<file path="config.mk">
export PLATFORM = asap7
export DESIGN_NAME = pulse_frame_sequencer_flat
export DESIGN_NICKNAME = d
export VERILOG_FILES = /design/src/rtl/psg_pkg.sv /design/src/rtl/pulse_frame_sequencer_if.sv /design/src/rtl/psg_clk_tick.sv /design/src/rtl/pulse_frame_sequencer.sv /design/src/flat_wrapper.sv
export SDC_FILE = /design/constraint.sdc
export NUM_CORES = 1
export LEC_CHECK = 0
export BUFFER_PORTS_ARGS = -buffer_cell BUFx4_ASAP7_75t_R
export CELL_PAD_IN_SITES_DETAIL_PLACEMENT = 1
export CELL_PAD_IN_SITES_GLOBAL_PLACEMENT = 1
export CORE_ASPECT_RATIO = 0.9
export CORE_UTILIZATION = 50
export CORNER = BC
export DETAILED_ROUTE_END_ITERATION = 10
export PLACE_DENSITY = 0.8
export SETUP_SLACK_MARGIN = 50.0
export SLEW_MARGIN = 20
export SYNTH_ARGS = -nofsm -noshare
export SYNTH_HDL_FRONTEND = slang
export SYNTH_SLANG_ARGS = --single-unit
</file>
<file path="constraint.sdc">
# times in ps, capacitances in fF
create_clock -name clk_in -period 425 [get_ports clk_in]
set_input_delay 63.75 -clock clk_in [delete_from_list [all_inputs] [get_ports clk_in]]
set_output_delay 63.75 -clock clk_in [all_outputs]
set_load 0.5 [all_outputs]
</file>
<file path="src/rtl/psg_pkg.sv">
// Shared types and helpers for the pulse frame sequencer.
// Latency: n/a (types and elaboration-time functions only).
// Backpressure: n/a. PSG_ACK_SAMPLE_EN selects the guard-bit level (released '1' vs driven '0').
package psg_pkg;

  typedef enum logic [1:0] {
    IDLE  = 2'd0,
    SHIFT = 2'd1,
    GAP   = 2'd2
  } state_t;

`ifdef PSG_ACK_SAMPLE_EN
  // Guard bit releases the line so the receiver can pull it low as an ack.
  localparam logic GUARD_BIT = 1'b1;
`else
  localparam logic GUARD_BIT = 1'b0;
`endif

  // Start bit + 9 bits per byte (8 data + guard) + tail.
  function automatic int frame_len(input int num_bytes, input int tail_len);
    return 1 + 9 * num_bytes + tail_len;
  endfunction

  // Select-field width; at least one bit even for a single entry.
  function automatic int width_of(input int n);
    return (n > 1) ? $clog2(n) : 1;
  endfunction

endpackage

</file>
<file path="src/rtl/pulse_frame_sequencer_if.sv">
// Board-side bundle of the sequencer: trigger, slot select, table writes, serial lines, status.
// Latency: n/a (wiring only).
// Backpressure: none; cfg writes are fire-and-forget strobes accepted every cycle.
interface pulse_frame_sequencer_if #(
  parameter int NUM_SLOTS = 2,
  parameter int NUM_BYTES = 4
);
  import psg_pkg::*;

  localparam int SW = width_of(NUM_SLOTS);
  localparam int IW = width_of(NUM_BYTES);

  logic          trigger_in;
  logic [SW-1:0] slot_sel_in;
  logic          cfg_we_in;
  logic [SW-1:0] cfg_slot_in;
  logic [IW-1:0] cfg_idx_in;
  logic [7:0]    cfg_data_in;
  logic          sda_in;
  logic          sclk_out;
  logic          sclk_stgr_out;
  logic          pulse_out;
  logic          busy_out;
  logic          done_out;
  logic          ack_err_out;

  modport master (
    output trigger_in, slot_sel_in, cfg_we_in, cfg_slot_in, cfg_idx_in, cfg_data_in, sda_in,
    input  sclk_out, sclk_stgr_out, pulse_out, busy_out, done_out, ack_err_out
  );

  modport slave (
    input  trigger_in, slot_sel_in, cfg_we_in, cfg_slot_in, cfg_idx_in, cfg_data_in, sda_in,
    output sclk_out, sclk_stgr_out, pulse_out, busy_out, done_out, ack_err_out
  );

endinterface

</file>
<file path="src/rtl/psg_clk_tick.sv">
// Serial-clock timebase: half-period counter, phase flag, bit-boundary and stagger-tap strobes.
// Latency: strobes are combinational from the counter; counting starts the cycle after run rises.
// Backpressure: none; run=0 holds the counter at its start point.
module psg_clk_tick #(
  parameter int CLK_DIV = 60
) (
  input  logic clk_in,
  input  logic reset_in,
  input  logic run,
  output logic phase,
  output logic half_end,
  output logic bit_end,
  output logic mid_tap
);

  localparam int HW = $clog2(CLK_DIV);
  localparam logic [HW-1:0] HC_LAST = HW'(CLK_DIV - 1);
  localparam logic [HW-1:0] HC_MID  = HW'(CLK_DIV / 2 - 1);

  logic [HW-1:0] hc;

  // Count half periods; phase 0 = serial clock low, 1 = high.
  always_ff @(posedge clk_in) begin
    if (reset_in || !run) begin
      hc    <= '0;
      phase <= 1'b0;
    end else if (hc == HC_LAST) begin
      hc    <= '0;
      phase <= ~phase;
    end else begin
      hc <= hc + 1'b1;
    end
  end

  assign half_end = run && (hc == HC_LAST);
  assign bit_end  = half_end && phase;
  // Halfway through a half period: stagger edge point, and ack sample point in the high phase.
  assign mid_tap  = run && (hc == HC_MID);

endmodule

</file>
<file path="src/rtl/pulse_frame_sequencer.sv">
// Button-triggered bit-serial frame generator with slot-selectable byte table (macro PSG_ACK_SAMPLE_EN).
// Latency: start bit on pulse_out 3 clk_in cycles after the trigger_in falling edge.
// Backpressure: triggers outside IDLE are dropped; table writes are accepted in every state.
module pulse_frame_sequencer
  import psg_pkg::*;
#(
  parameter int                  CLK_DIV      = 60,
  parameter int                  NUM_BYTES    = 4,
  parameter int                  NUM_SLOTS    = 2,
  parameter int                  TAIL_LEN     = 3,
  parameter logic [TAIL_LEN-1:0] TAIL_PATTERN = 3'b010
) (
  input logic                     clk_in,
  input logic                     reset_in,
  pulse_frame_sequencer_if.slave  bus
);

  localparam int FL = frame_len(NUM_BYTES, TAIL_LEN);
  localparam int BW = $clog2(FL);
  localparam int SW = width_of(NUM_SLOTS);
  localparam logic [BW-1:0] BIT_LAST = BW'(FL - 1);

  state_t        state;
  logic [BW-1:0] bit_cnt;
  logic [FL-1:0] shreg;
  logic [FL-1:0] frame_vec;
  logic [SW-1:0] sel_slot;
  logic [2:0]    trig_sync;
  logic          trig_fall;
  logic          pulse_q, sclk_q, stgr_q, busy_q, done_q;
  logic          run, phase, half_end, bit_end, mid_tap;
  logic [7:0]    byte_tbl [NUM_SLOTS][NUM_BYTES];

  // Two flops bring the button into clk_in; the third holds the previous level for edge detect.
  always_ff @(posedge clk_in) begin
    if (reset_in) trig_sync <= 3'b111;
    else          trig_sync <= {trig_sync[1:0], bus.trigger_in};
  end
  assign trig_fall = trig_sync[2] & ~trig_sync[1];

  // Byte table is deliberately not reset; out-of-range writes are dropped.
  always_ff @(posedge clk_in) begin
    if (bus.cfg_we_in && (int'(bus.cfg_slot_in) < NUM_SLOTS) && (int'(bus.cfg_idx_in) < NUM_BYTES))
      byte_tbl[bus.cfg_slot_in][bus.cfg_idx_in] <= bus.cfg_data_in;
  end

  // Assemble the whole frame from the selected slot, MSB = first bit on the wire.
  always_comb begin
    sel_slot  = (int'(bus.slot_sel_in) < NUM_SLOTS) ? bus.slot_sel_in : '0;
    frame_vec = '0;
    frame_vec[FL-1] = 1'b0;
    for (int b = 0; b < NUM_BYTES; b++) begin
      for (int i = 0; i < 8; i++)
        frame_vec[FL-2-9*b-i] = byte_tbl[sel_slot][b][7-i];
      frame_vec[FL-10-9*b] = GUARD_BIT;
    end
    frame_vec[TAIL_LEN-1:0] = TAIL_PATTERN;
  end

  assign run = (state != IDLE);

  psg_clk_tick #(.CLK_DIV(CLK_DIV)) u_tick (
    .clk_in   (clk_in),
    .reset_in (reset_in),
    .run      (run),
    .phase    (phase),
    .half_end (half_end),
    .bit_end  (bit_end),
    .mid_tap  (mid_tap)
  );

  // Frame FSM with all line outputs registered so they change exactly on bit/half-period edges.
  always_ff @(posedge clk_in) begin
    if (reset_in) begin
      state   <= IDLE;
      bit_cnt <= '0;
      shreg   <= '0;
      pulse_q <= 1'b1;
      sclk_q  <= 1'b1;
      stgr_q  <= 1'b1;
      busy_q  <= 1'b0;
      done_q  <= 1'b0;
    end else begin
      done_q <= 1'b0;
      unique case (state)
        IDLE: begin
          if (trig_fall) begin
            state   <= SHIFT;
            bit_cnt <= '0;
            shreg   <= frame_vec;
            pulse_q <= frame_vec[FL-1];
            sclk_q  <= 1'b0;
            stgr_q  <= 1'b1;
            busy_q  <= 1'b1;
          end
        end
        SHIFT: begin
          if (bit_end) begin
            if (bit_cnt == BIT_LAST) begin
              state   <= GAP;
              pulse_q <= 1'b1;
              sclk_q  <= 1'b1;
              stgr_q  <= 1'b1;
            end else begin
              bit_cnt <= bit_cnt + 1'b1;
              shreg   <= {shreg[FL-2:0], 1'b0};
              pulse_q <= shreg[FL-2];
              sclk_q  <= 1'b0;
            end
          end else if (half_end) begin
            sclk_q <= 1'b1;
          end
          // Staggered clock follows the phase half a half-period late, except in the start bit.
          if (mid_tap && (bit_cnt != '0))
            stgr_q <= phase;
        end
        GAP: begin
          if (bit_end) begin
            state  <= IDLE;
            busy_q <= 1'b0;
            done_q <= 1'b1;
          end
        end
        default: state <= IDLE;
      endcase
    end
  end

  assign bus.pulse_out     = pulse_q;
  assign bus.sclk_out      = sclk_q;
  assign bus.sclk_stgr_out = stgr_q;
  assign bus.busy_out      = busy_q;
  assign bus.done_out      = done_q;

`ifdef PSG_ACK_SAMPLE_EN
  logic ack_seen, ack_err_q, is_guard;

  always_comb begin
    is_guard = (int'(bit_cnt) >= 9) && (int'(bit_cnt) <= 9 * NUM_BYTES) && ((int'(bit_cnt) % 9) == 0);
  end

  // Collect any missing ack over the frame; publish it with done, clear it on the next start.
  always_ff @(posedge clk_in) begin
    if (reset_in) begin
      ack_seen  <= 1'b0;
      ack_err_q <= 1'b0;
    end else if ((state == IDLE) && trig_fall) begin
      ack_seen  <= 1'b0;
      ack_err_q <= 1'b0;
    end else if ((state == SHIFT) && mid_tap && phase && is_guard && bus.sda_in) begin
      ack_seen <= 1'b1;
    end else if ((state == GAP) && bit_end) begin
      ack_err_q <= ack_seen;
    end
  end

  assign bus.ack_err_out = ack_err_q;
`else
  logic unused_sda;
  assign unused_sda      = bus.sda_in;
  assign bus.ack_err_out = 1'b0;
`endif

endmodule

</file>
<file path="src/flat_wrapper.sv">
// flat-port wrapper written by rule: the top's interface ports become plain ports
module pulse_frame_sequencer_flat import psg_pkg::*;
#(
  parameter int                  CLK_DIV      = 60,
  parameter int                  NUM_BYTES    = 4,
  parameter int                  NUM_SLOTS    = 2,
  parameter int                  TAIL_LEN     = 3,
  parameter logic [TAIL_LEN-1:0] TAIL_PATTERN = 3'b010
)
  (clk_in, reset_in, bus_trigger_in, bus_slot_sel_in, bus_cfg_we_in, bus_cfg_slot_in, bus_cfg_idx_in, bus_cfg_data_in, bus_sda_in, bus_sclk_out, bus_sclk_stgr_out, bus_pulse_out, bus_busy_out, bus_done_out, bus_ack_err_out);
  pulse_frame_sequencer_if #(.NUM_SLOTS(NUM_SLOTS), .NUM_BYTES(NUM_BYTES)) bus_i ();
  input logic clk_in;
  input logic reset_in;
  input wire logic [$bits(bus_i.trigger_in)-1:0] bus_trigger_in;
  input wire logic [$bits(bus_i.slot_sel_in)-1:0] bus_slot_sel_in;
  input wire logic [$bits(bus_i.cfg_we_in)-1:0] bus_cfg_we_in;
  input wire logic [$bits(bus_i.cfg_slot_in)-1:0] bus_cfg_slot_in;
  input wire logic [$bits(bus_i.cfg_idx_in)-1:0] bus_cfg_idx_in;
  input wire logic [$bits(bus_i.cfg_data_in)-1:0] bus_cfg_data_in;
  input wire logic [$bits(bus_i.sda_in)-1:0] bus_sda_in;
  output wire logic [$bits(bus_i.sclk_out)-1:0] bus_sclk_out;
  output wire logic [$bits(bus_i.sclk_stgr_out)-1:0] bus_sclk_stgr_out;
  output wire logic [$bits(bus_i.pulse_out)-1:0] bus_pulse_out;
  output wire logic [$bits(bus_i.busy_out)-1:0] bus_busy_out;
  output wire logic [$bits(bus_i.done_out)-1:0] bus_done_out;
  output wire logic [$bits(bus_i.ack_err_out)-1:0] bus_ack_err_out;
  assign bus_i.trigger_in = bus_trigger_in;
  assign bus_i.slot_sel_in = bus_slot_sel_in;
  assign bus_i.cfg_we_in = bus_cfg_we_in;
  assign bus_i.cfg_slot_in = bus_cfg_slot_in;
  assign bus_i.cfg_idx_in = bus_cfg_idx_in;
  assign bus_i.cfg_data_in = bus_cfg_data_in;
  assign bus_i.sda_in = bus_sda_in;
  assign bus_sclk_out = bus_i.sclk_out;
  assign bus_sclk_stgr_out = bus_i.sclk_stgr_out;
  assign bus_pulse_out = bus_i.pulse_out;
  assign bus_busy_out = bus_i.busy_out;
  assign bus_done_out = bus_i.done_out;
  assign bus_ack_err_out = bus_i.ack_err_out;
  pulse_frame_sequencer #(.CLK_DIV(CLK_DIV), .NUM_BYTES(NUM_BYTES), .NUM_SLOTS(NUM_SLOTS), .TAIL_LEN(TAIL_LEN), .TAIL_PATTERN(TAIL_PATTERN)) u_core (.clk_in(clk_in), .reset_in(reset_in), .bus(bus_i));
endmodule
</file>
Yosys cells after proc, flatten, opt, wreduce, memory -nomap -nowiden
Memories as Yosys holds them, arrays and structs flattened.
Index checks and enable logic that the tools add are counted.
- register bits: 62
- bits in writable memories: 64
- bits of input ports: 17
- output and inout bits: 6
- word-level logic and storage cells: 87
- memories kept: 1
- add/sub/neg operators: 2
- magnitude comparators: 2
- equal/unequal tests: 13
- muxes and demuxes: 33
- bitwise operators: 5
- reduce and logical (&&, ||, !) cells: 20
- memory list (name ; words ; bits a word ; rd ports ; clocked after Yosys merged registers in ; wr ports ; line ; RTL):
    u_core.byte_tbl ; 2 ; 32 ; 1 ; 0 ; 1 ; pulse_frame_sequencer.sv:32 ; logic [7:0] byte_tbl [NUM_SLOTS][NUM_BYTES];
- operator list (operator ; count):
    $mux 39 ; 3
    $pmux 39 s2 ; 1
    $mux 32 ; 1
    $mux 6 ; 3
    $demux 8 s2 ; 1
    $mux 1 ; 13
    $add 6x1->6 const B ; 2
    $eq 6x6->1 const B ; 2
    $pmux 6 s2 ; 1
    $reduce_and 4->1 ; 3
    $reduce_and 3->1 ; 3
    $mux 2 ; 4
    $mux 8 ; 1
    $ne 2x1->1 const B ; 4
    $pmux 1 s2 ; 4
    $eq 6x5->1 const B ; 1
    $ne 3x1->1 const B ; 2
    $pmux 2 s3 ; 1
    $reduce_bool 2->1 ; 3
    $reduce_bool 6->1 ; 1
    $logic_and 1x1->1 ; 5
    $reduce_or 2->1 ; 2
    $ge 3x3->1 const B ; 1
    $lt 3x1->1 const B ; 1
    10 further kinds ; 12

Longest topological paths before layout
- word-level depth: 6
- gate-level depth with buffers: 9
- mapped depth without buffers: 5

Cells and area by module
From an unflattened synthesis, not the netlist that was laid out.
- cells, all modules: 566
- area total of the unflattened synthesis: 81.196 sq um
- by module, submodules not included (module ; times used ; cells each ; area an instance (sq um) ; seq. area each (sq um)):
    pulse_frame_sequencer ; 1 ; 525 ; 75.699 ; 34.409
    psg_clk_tick ; 1 ; 41 ; 5.497 ; 2.041

Worst setup path after synthesis
OpenSTA, ideal clock, no wires.
- path kind: flip-flop to flip-flop
- from: register u_core.u_tick.hc[0]
- to: register u_core.shreg[10]
- setup time: 12.2 ps
- data arrival time: 202.3 ps
- data required time: 412.8 ps
- setup slack: 210.5 ps
- cell stages (with the launch flop): 9
- buffers on the path: 3
- period minus slack after synthesis: 214.5 ps
- cell sequence: DFFHQNx1 OR5x1 NOR3x2 AO21x1 BUFx6f AND2x4 BUFx12f BUFx12f AOI211x1
- longest elaborated chain between the ends: 5
- ends and longest elaborated chain (element ; line ; RTL):
    start: declaration ; psg_clk_tick.sv:20 ; logic [HW-1:0] hc;
    start signal: assignment ; psg_clk_tick.sv:31 ; hc <= hc + 1'b1;
    $eq 6x6->1 ; psg_clk_tick.sv:35 ; assign half_end = run && (hc == HC_LAST);
    $logic_and 1x1->1 ; psg_clk_tick.sv:35 ;
    $logic_and 1x1->1 ; psg_clk_tick.sv:36 ; assign bit_end = half_end && phase;
    $ne 2x1->1 (no source line) ; n/a ;
    $reduce_and 4->1 (no source line) ; n/a ;
    end signal: assignment ; pulse_frame_sequencer.sv:90 ; shreg <= frame_vec;
    end signal: assignment ; pulse_frame_sequencer.sv:106 ; shreg <= {shreg[FL-2:0], 1'b0};
    end: declaration ; pulse_frame_sequencer.sv:25 ; logic [FL-1:0] shreg;
No other way between the ends.
A chain may end at the register's enable or synchronous reset.

Worst setup path in the final report
- from: register u_core.state[0]
- to: register u_core.shreg[6]
- longest elaborated chain between the ends: 5
- elaborated cells on any way between the ends: 11
- classes of those cells: eq/ne: 4; mux: 1; reduce/logical: 6
- ends and longest elaborated chain (element ; line ; RTL):
    start: declaration ; pulse_frame_sequencer.sv:23 ; state_t state;
    start signal: assignment ; pulse_frame_sequencer.sv:75 ; state <= IDLE;
    start signal: assignment ; pulse_frame_sequencer.sv:88 ; state <= SHIFT;
    start signal: assignment ; pulse_frame_sequencer.sv:100 ; state <= GAP;
    $reduce_bool 2->1 ; pulse_frame_sequencer.sv:60 ; assign run = (state != IDLE);
    $logic_and 1x1->1 ; psg_clk_tick.sv:35 ;
    $logic_and 1x1->1 ; psg_clk_tick.sv:36 ;
    $ne 2x1->1 (no source line) ; n/a ;
    $reduce_and 4->1 (no source line) ; n/a ;
Several ways; a longest one is shown, not always the timed one.

==> results.txt <==
- Row count: 45
* Via count of the first global-routing pass: 5017
* Cell breakdown of the critical path: INVx1, NAND2x1, AOI21x1, BUFx3, OA21x2, AOI211x1
* Endpoint of the worst-slack reg-to-reg timing path: u_core.shreg[6]
- The clock net in this run drives a total of 125 sinks.
- Root buffer cell: BUFx4_ASAP7_75t_R
- Post CTS Setup Buffer Count: 0
* Finish-stage setup viols: 0
* Max Transition Viols Final: 0
- Gp weighted congestion: 0.5434
- The routed design has 1549 um of wire.
* Count of max-cap constraint violations: 0
- Number of cells produced by synthesis: 597
- For this block, the initial DRC count from the detailed router was 133.
* N_diodes: 0
- Data on the critical path arrives at its endpoint at 328 ps.
* Max stage delay on crit path: 67 ps
- Final worst path period need: 282.4 ps
- Depth of the most critical reg-to-reg path: 6
- Crit-path leading delay family: compound AO/OA/AOI/OAI gates
* Pwr dens: 14640 nW/um^2
- In this run, distinct cell masters in the synthesized netlist total 29.
- From left edge to right edge, the die measures 15.70 um.
- The synthesized netlist occupies a cell area of 84.51 um^2.
- Antenna-violating nets left: 0
- For this block, the via count after detailed routing is 5414.
- Measured against its own limit, the worst slew margin works out to 50.02%.
* Die ar.: 225.1 um^2
* Maximum fanout along the worst path: 22
* Maximum level of the CTS H-tree: 4
* Worst min path class: in -> reg
- The first global-routing pass estimated 2468 um of wire.
* Kind of capture point of the worst setup path: flip-flop
- Share of final-layout standard cells stronger than drive strength 1: 32.17%
- In the global route stage, overall resource usage came out at 8.560%.
- Remaining routing DRC violations: 0
- After synthesis, flip-flops and latches occupy 43.13% of the total area.
- Fill cell instance count of the final layout: 1033
- Post-layout total power: 0.001320 W
* Post-layout nets: 604
- Net Count, Synth: 614
- Setup slack on the critical path of the routed design comes to 142.6 ps.
* Number of search-and-repair iterations in the first detailed-routing pass: 4
- No sink is reached through more buffers than the 2 on the longest clock path.
* Detailed Place HPWL: 974.1 um
* Worst clock skew on the final layout: 4.120 ps
- The worst register-to-register path begins at u_core.state[0].
* Worst ir drop on vdd: 3.675 mV
* Critical Path Start Type: flip-flop
- The analysis attributes to cell leakage a power of 50.77 nW.
- Of all flip-flops after synthesis, the portion carrying an async set or reset was 0%.
- Count of pins on the block boundary: 23
- The die is 14.33 um tall.
- Clock-pin slew was measured on the worst setup and hold paths at 11 ps.
- Core Footprint: 166.0 um^2
* Clock Latency Late Sink: 62 ps
- Total global routing overflow: 0
- At the pin with the least slew margin, the transition time is 159.9 ps.
- Unrepaired setup endpoints after global routing: false
- Reg2reg setup slack: 143 ps
* Worst hold path startpoint: bus_trigger_in
* Yosys reg bits: 125
- Final worst path period share: 66.44%
- Data required, critical path: 471 ps
- The slowest stage of the critical path belongs to the cell AOI21x1_ASAP7_75t_R.
* Cts repair resizes: 0
* Timing-limited maximum frequency: 3541 MHz
* Most common cell after layout, fill and taps aside: DFFHQNx1_ASAP7_75t_R
- Prior to clock tree synthesis, the placed netlist has a worst setup slack of 148.1 ps.
- Average size of a mapped cell: 0.1416 um^2
* Number of buffers inserted by hold repair at cts: 0
* Outcome: finished clean
- After detailed routing, the average wire length per cell comes to 2.245 um.
- Leading register cell type out of synthesis: DFFHQNx1_ASAP7_75t_R
- Using the TritonRoute via totals, the vias-per-cell ratio works out to 7.846.
- The hold violation count in the final report was 0.
- Entering global routing, the biggest net connects 43 pins.
- Once the floorplan was initialized, standard cells occupied 50.91% of the core.
* WHS Endpoint: u_core.trig_sync[0]
- Critical setup path kind: reg -> reg
- Buffers placed on the I/O ports in this run total 20.
* Top library cells by usage in the layout, fill and taps aside: DFFHQNx1_ASAP7_75t_R (125), OA21x2_ASAP7_75t_R (88), AO21x1_ASAP7_75t_R (54)
* Buffer and inverter count on the worst path: 2
- Cts bufs inserted: 17
- Relative to the synthesized area, the layout overhead comes to 6.694%.
* Number of warnings printed during yosys synthesis: 1
- TritonCTS built the clock tree.
* Sum of negative setup slack: 0 ps
- The worst hold path passes through 2 cells.
[layout make-up]
class                      instances  area (um^2)  share of cell area, %
sequential                       125        36.45                  40.43
tie                                1      0.04374                0.04851
multi-input combinational        393        42.35                  46.98
inverter                          24        1.050                  1.164
timing repair buffer              25        2.479                  2.749
tap                               90        2.624                  2.911
clock buffer                      24        4.534                  5.029
clock inverter                     8       0.6269                 0.6953
[registers in the layout, summed over array words and instances (netlist names), 2 cells and up]
signal	count
u_core.u_tick.hc	6
u_core.bit_cnt	6
u_core.state	2
u_core.shreg	38
u_core.trig_sync	3
u_core.byte_tbl	64
[how the worst max path moves through the flow]
stage | start | to | slack [ps] | cells past startpoint
floorplan | u_core.u_tick.hc[0] | u_core.shreg[10] | 211 | 8
global placement | u_core.state[0] | u_core.shreg[30] | 151 | 6
detailed placement | u_core.state[0] | u_core.shreg[30] | 148 | 6
CTS | u_core.state[0] | u_core.shreg[34] | 143 | 6
global route | u_core.state[0] | u_core.shreg[6] | 127 | 6
finish | u_core.state[0] | u_core.shreg[6] | 143 | 6
[metal layers]
layer | routed length, um | GRT usage (%)
M2 | 680 | 21.12
M7 | 0 | 0
M5 | 36 | 2.795
M3 | 733 | 15.44
M6 | 0 | 0
M4 | 99 | 2.719
[Yosys cell counts, drive strengths merged, types with 24 or more instances]
cell type	n	area [um^2]
AND2	38	3.383
AO21	54	4.724
AO221	32	4.666
AOI211	37	6.474
BUF	54	4.607
DFFHQN	125	36.45
INV	24	1.050
NAND2	27	2.362
NOR2	50	4.374
OA21	88	8.981
[where the power goes]
group | internal (W) | switching, W
combinational | 0.000142 | 0.000100
sequential | 0.000542 | 0.0000418
clock | 0.000302 | 0.000191
[stage by stage]
stage                     hold WS (ps)  util, %  instances  area, um^2
after global placement           31.13    51.21        658       85.00
after floorplan                  30.38        -        597       84.51
after global routing             19.10    54.32        690       90.16
final                            23.00    54.32        690       90.16
after detailed placement         31.11    51.21        658       85.00
after CTS                        20.77    54.32        690       90.16
[worst reg2reg max path: cells and delay by family, from the launching register on]
kind | cells | stage delay (ps)
buffers and inverters | 2 | 59
AOI/OAI and AO/OA | 3 | 109
and+or+nand+nor | 1 | 53
DFF | 1 | 48
[logic make-up after synthesis]
family	count (synthesis)	share of synthesized area, %
other cells	1	0.05176
compound gates	226	31.87
xor+xnor	2	0.3796
buf+inv	78	6.694
flops	125	43.13
simple gates	165	17.87
Note: power is estimated with default switching activity, not from simulation.
